===== src/rtl/binary_add_pipe.sv =====
// binary_add_pipe
// Pipelined add/subtract unit with valid/ready handshaking. The carry chain is
// cut into STAGES segments of ceil(WIDTH/STAGES) bits, LSB first; stage k
// resolves segment k using the carry registered by stage k-1. The remaining
// operand bits and op travel with each transfer so every slot stays aligned.
//
// Parameters:
//   WIDTH  (2..64)     operand / result width
//   STAGES (1..WIDTH)  number of register stages (= latency in cycles)
//
// Ports:
//   clk        rising-edge clock
//   rst        asynchronous active-high reset
//   A, B       operands
//   op         0 = A+B, 1 = A-B (computed as A + ~B + 1)
//   in_valid   operand set valid
//   in_ready   pipeline can advance this cycle
//   S          result (wrapped, or saturated when enabled)
//   cout       raw carry out of the MSB (subtract: 1 = no borrow)
//   ovf        two's-complement overflow of the raw result
//   out_valid  S/cout/ovf valid
//   out_ready  downstream accepts the result
//
// Configuration:
//   BINARY_ADD_SAT_EN  when defined, S saturates to all-ones on an add that
//                      carries out and to zero on a subtract that borrows.
//                      cout and ovf always describe the raw result.

module binary_add_pipe #(
    parameter int WIDTH  = 11,
    parameter int STAGES = 2
) (
    input  logic             clk,
    input  logic             rst,
    input  logic [WIDTH-1:0] A,
    input  logic [WIDTH-1:0] B,
    input  logic             op,
    input  logic             in_valid,
    output logic             in_ready,
    output logic [WIDTH-1:0] S,
    output logic             cout,
    output logic             ovf,
    output logic             out_valid,
    input  logic             out_ready
);

    localparam int SEG = (WIDTH + STAGES - 1) / STAGES;

    logic adv_s;

    for (genvar k = 0; k < STAGES; k++) begin : g_stage
        // Bit range owned by this stage; may be empty for trailing stages
        // when WIDTH does not divide evenly.
        localparam int LO      = k * SEG;
        localparam int HI      = (((k + 1) * SEG) > WIDTH) ? WIDTH : ((k + 1) * SEG);
        localparam bit IS_LAST = (k == STAGES - 1);

        logic [WIDTH-1:0] a_in_s;
        logic [WIDTH-1:0] b_in_s;
        logic [WIDTH-1:0] s_in_s;
        logic             c_in_s;
        logic             cm_in_s;
        logic             op_in_s;
        logic             v_in_s;

        logic [WIDTH-1:0] s_nx_s;
        logic [WIDTH-1:0] s_out_s;
        logic             c_nx_s;
        logic             cm_nx_s;

        logic [WIDTH-1:0] a_r;
        logic [WIDTH-1:0] b_r;
        logic [WIDTH-1:0] s_r;
        logic             c_r;
        logic             cm_r;
        logic             ovf_r;
        logic             op_r;
        logic             v_r;

        if (k == 0) begin : g_head
            // B is inverted up front for subtract; op doubles as the carry-in.
            assign a_in_s  = A;
            assign b_in_s  = op ? ~B : B;
            assign s_in_s  = '0;
            assign c_in_s  = op;
            assign cm_in_s = 1'b0;
            assign op_in_s = op;
            assign v_in_s  = in_valid;
        end else begin : g_body
            assign a_in_s  = g_stage[k-1].a_r;
            assign b_in_s  = g_stage[k-1].b_r;
            assign s_in_s  = g_stage[k-1].s_r;
            assign c_in_s  = g_stage[k-1].c_r;
            assign cm_in_s = g_stage[k-1].cm_r;
            assign op_in_s = g_stage[k-1].op_r;
            assign v_in_s  = g_stage[k-1].v_r;
        end

        // Ripple this stage's segment; bits outside it pass through unchanged.
        always_comb begin
            s_nx_s  = s_in_s;
            c_nx_s  = c_in_s;
            cm_nx_s = cm_in_s;
            for (int i = 0; i < WIDTH; i++) begin
                if ((i >= LO) && (i < HI)) begin
                    s_nx_s[i] = a_in_s[i] ^ b_in_s[i] ^ c_nx_s;
                    // Remember the carry entering the MSB for overflow.
                    cm_nx_s   = (i == WIDTH - 1) ? c_nx_s : cm_nx_s;
                    c_nx_s    = (a_in_s[i] & b_in_s[i]) | (c_nx_s & (a_in_s[i] ^ b_in_s[i]));
                end else begin
                    s_nx_s[i] = s_in_s[i];
                end
            end
        end

`ifdef BINARY_ADD_SAT_EN
        // Final stage clamps the unsigned result; earlier stages pass through.
        always_comb begin
            s_out_s = s_nx_s;
            if (IS_LAST && !op_in_s && c_nx_s) begin
                s_out_s = '1;
            end else if (IS_LAST && op_in_s && !c_nx_s) begin
                s_out_s = '0;
            end else begin
                s_out_s = s_nx_s;
            end
        end
`else
        assign s_out_s = s_nx_s;
`endif

        // Stage registers: load on advance, hold otherwise, clear on reset.
        always_ff @(posedge clk or posedge rst) begin
            if (rst) begin
                a_r   <= '0;
                b_r   <= '0;
                s_r   <= '0;
                c_r   <= 1'b0;
                cm_r  <= 1'b0;
                ovf_r <= 1'b0;
                op_r  <= 1'b0;
                v_r   <= 1'b0;
            end else if (adv_s) begin
                a_r   <= a_in_s;
                b_r   <= b_in_s;
                s_r   <= s_out_s;
                c_r   <= c_nx_s;
                cm_r  <= cm_nx_s;
                ovf_r <= cm_nx_s ^ c_nx_s;
                op_r  <= op_in_s;
                v_r   <= v_in_s;
            end else begin
                a_r   <= a_r;
                b_r   <= b_r;
                s_r   <= s_r;
                c_r   <= c_r;
                cm_r  <= cm_r;
                ovf_r <= ovf_r;
                op_r  <= op_r;
                v_r   <= v_r;
            end
        end
    end

    // The whole pipeline moves together whenever the output slot can drain.
    assign adv_s     = out_ready | ~g_stage[STAGES-1].v_r;
    assign in_ready  = adv_s;

    assign S         = g_stage[STAGES-1].s_r;
    assign cout      = g_stage[STAGES-1].c_r;
    assign ovf       = g_stage[STAGES-1].ovf_r;
    assign out_valid = g_stage[STAGES-1].v_r;

endmodule


===== config.mk =====
export PLATFORM = ihp-sg13g2
export DESIGN_NAME = binary_add_pipe
export DESIGN_NICKNAME = d
export VERILOG_FILES = /design/src/rtl/binary_add_pipe.sv
export SDC_FILE = /design/constraint.sdc
export NUM_CORES = 1
export LEC_CHECK = 0
export ABC_AREA = 0
export BUFFER_PORTS_ARGS = -buffer_cell sg13g2_buf_2
export CAP_MARGIN = 0
export CORE_AREA = 22 22 98 101
export DETAILED_ROUTE_END_ITERATION = 10
export DIE_AREA = 0 0 120 123
export HOLD_SLACK_MARGIN = 0.1
export PLACE_DENSITY_LB_ADDON = 0.2
export SKIP_CTS_REPAIR_TIMING = 1
export SYNTH_ARGS = -nofsm -noshare
export SYNTH_HDL_FRONTEND = slang
export SYNTH_SLANG_ARGS = --single-unit
export TNS_END_PERCENT = 1

===== constraint.sdc =====
create_clock -name clk -period 3.45 [get_ports clk]
set_clock_uncertainty 0.05 [all_clocks]
set_input_delay 0.1725 -clock clk [delete_from_list [all_inputs] [get_ports clk]]
set_output_delay 0.1725 -clock clk [all_outputs]
set_load 0.02 [all_outputs]

==> impl_metrics.ini <==
[sta]
tightestPinTransition_ns = 0.292
fin_crit_ns = 1.42
post-route-period-util = 0.411
finalSetupTns_ns = 0
fmax_ghz = 0.706
hold_viol = 0
report.final.slew_viol_count = 0
setup_viol = 0
grt_setup_unrepaired = false
relSlewSlack = 0.883
drv_fanout = 0

[min_path]
min_from = B[9]
hold_end = g_stage[0].b_r[9]
holdCritPathClass = in -> reg
holdPathStages = 3

[clock_tree]
root_buffer = buf_4
cts_sinks = 32
clkLatencyLatePin_ns = 0.22
cts_tree = done
cts_inserted_buffers = 9
clkTransAtPathRegs_ns = 0.04
clockBufferDepth = 2
htreeDepth = 3

[setup_path]
required_ns = 3.23
crit_arrival_ns = 1.19
cpPeakStageDelay_ns = 0.27
cp_cell_sequence = nor2b_1 > inv_1 > buf_1 > buf_2
start_kind = flop
critPathLaunch = out_valid
rr_worst_depth = 7
r2r_start = g_stage[0].c_r
ff2ff_setup_slack_ns = 2.04
critPathKind = reg -> out
crit_slowest_cell = nor2b_1
r2r_end = ovf
critPathCaptureType = output port
worstPathMaxFanout = 8

[die]
start_util = 0.577
fp.dieH_um = 123
io_pins = 42
die_w_um = 120
rows = 20
die_area_um2 = 14800
fp.coreArea_um2 = 5730
nWellTaps = 0

[final_layout]
layout_common_cells = buf_2 (41), dfrbpq_1 (32), o21ai_1 (26), nand2_1 (25), xnor2_1 (20)
design_area_um2 = 3960
finish.utilization = 0.691
drive_gt1_frac = 0.197
nets = 293
final_common_cell = buf_2
n_antenna_cell = 0
synthToLayoutAreaGrowth_pct = 19.7

[placed_design]
gp_congestion = 0.519
port_buffers = 41
placed_area_um2 = 3720
hpwl_um = 4520

[run_status]
status = completed

[detailed_routing]
wirelength_um = 5630
drc = 0
dr.pass1.iters = 4
ant_nets = 0
drt_iter0_drc = 68
via_count = 1464
drt-vias-per-instance = 5.55
routedWlPerCell_um = 21.3

[power]
clock_power_share = 0.163
leakage_nw = 133
p_seq_frac = 0.605
switchingPower_mw = 0.249
p_int_mw = 0.834
peakVddDrop_uv = 1910
pwr-share-comb = 0.233
swShare = 0.230
p_per_area_nw_per_um2 = 273

[global_route]
grt_use_total = 0.0548
grt_pass1_vias = 1452
grt_antenna_before_repair = 0
grt_pass1_wl_um = 8840
grt-ovfl-total = 0
grt_max_degree = 9

[synthesis]
synth_area_um2 = 3310
postSynthCellCount = 201
seq_area_frac_synth = 0.474
yosys_warnings = 1
ys_seq_elements = 32
yosys_most_used_dff = dfrbpq_1
syn_avg_cell_area_um2 = 16.5
synth_fp_nets = 228
synth.distinct_cells = 27

[run]
max_cap_violations = 0
## cell type report
cell class                      count  area, um2
Inverter                           11       59.9
Sequential cell                    32       1570
Fill cell                         292       1770
Timing Repair Buffer               63        595
Multi-Input combinational cell    149       1610
Clock buffer                        9        131
## layer usage
layer / global-route usage / routed length, um
Metal2: 0.139 / 3220
Metal3: 0.0852 / 2350
Metal4: 0.00126 / 59
Metal5: 0 / 0
## metrics by stage
step / std cells / setup WS, ns / hold WS [ns] / total power, mW
floorplan: 201 / 2.22 / 0.212 / 0.819
global placement: 248 / 2.06 / 0.214 / 0.903
detailed placement: 248 / 2.00 / 0.225 / 0.911
CTS: 257 / 1.98 / 0.0562 / 1.09
global route: 264 / 1.88 / 0.117 / 1.14
finish: 264 / 2.03 / 0.117 / 1.08
## kinds of logic (layout without fill, tap and decap cells)
| family | count (synthesis) | count (layout) | share of synthesized area |
|---|---|---|---|
| and+or+nand+nor | 63 | 63 | 0.161 |
| AOI/OAI and AO/OA | 47 | 47 | 0.141 |
| muxes | 11 | 11 | 0.0603 |
| buffers and inverters | 20 | 83 | 0.0406 |
| xor gates and xnor gates | 28 | 28 | 0.123 |
| DFF | 32 | 32 | 0.474 |
## how the worst max path moves through the flow
stage                              endpoint  slack (ns)  cells after the start
final                              in_ready        2.03                      4
after global routing                    ovf        1.88                      7
after CTS                          in_ready        1.98                      4
after detailed placement  g_stage[0].s_r[4]        2.00                      9
after global placement    g_stage[0].s_r[3]        2.06                      8
after floorplan                         ovf        2.22                      7
## Yosys cell counts (2+ instances only)
| cell type | number | share of area |
|---|---|---|
| xor2_1 | 8 | 0.035 |
| buf_1 | 7 | 0.015 |
| nand3_1 | 5 | 0.014 |
| nand2b_1 | 3 | 0.0082 |
| nand2_1 | 25 | 0.055 |
| or2_1 | 2 | 0.0055 |
| nor2_1 | 9 | 0.020 |
| xnor2_1 | 20 | 0.088 |
| a22oi_1 | 3 | 0.0098 |
| a21o_1 | 4 | 0.015 |
| dfrbpq_1 | 32 | 0.47 |
| inv_1 | 11 | 0.018 |
| a21oi_1 | 10 | 0.027 |
| nor2b_1 | 4 | 0.011 |
| o21ai_1 | 26 | 0.071 |
| and2_1 | 4 | 0.011 |
| nor3_1 | 4 | 0.011 |
| mux2_1 | 11 | 0.060 |
| nand3b_1 | 3 | 0.012 |
| a221oi_1 | 3 | 0.013 |
## power groups by stage
| stage | sequential (mW) | clock [mW] | combinational (mW) |
|---|---|---|---|
| floorplan | 0.686 | 0 | 0.134 |
| global placement | 0.659 | 0 | 0.244 |
| detailed placement | 0.662 | 0 | 0.249 |
| CTS | 0.656 | 0.179 | 0.251 |
| global route | 0.663 | 0.194 | 0.278 |
| finish | 0.655 | 0.176 | 0.252 |
## flip-flops by register name, summed over array words and instances (netlist names)
name / cells
g_stage.b_r: 5
ovf: 1
g_stage.v_r: 1
g_stage.a_r: 5
S: 11
cout: 1
g_stage.c_r: 1
out_valid: 1
g_stage.s_r: 6
## worst max-delay path: cells and delay by family (launching register included)
family	cells	cell delay [ns]
AND/OR/NAND/NOR	1	0.27
flip-flops	1	0.18
buffers and inverters	3	0.52
No activity file was read; power rests on OpenSTA's default activity.
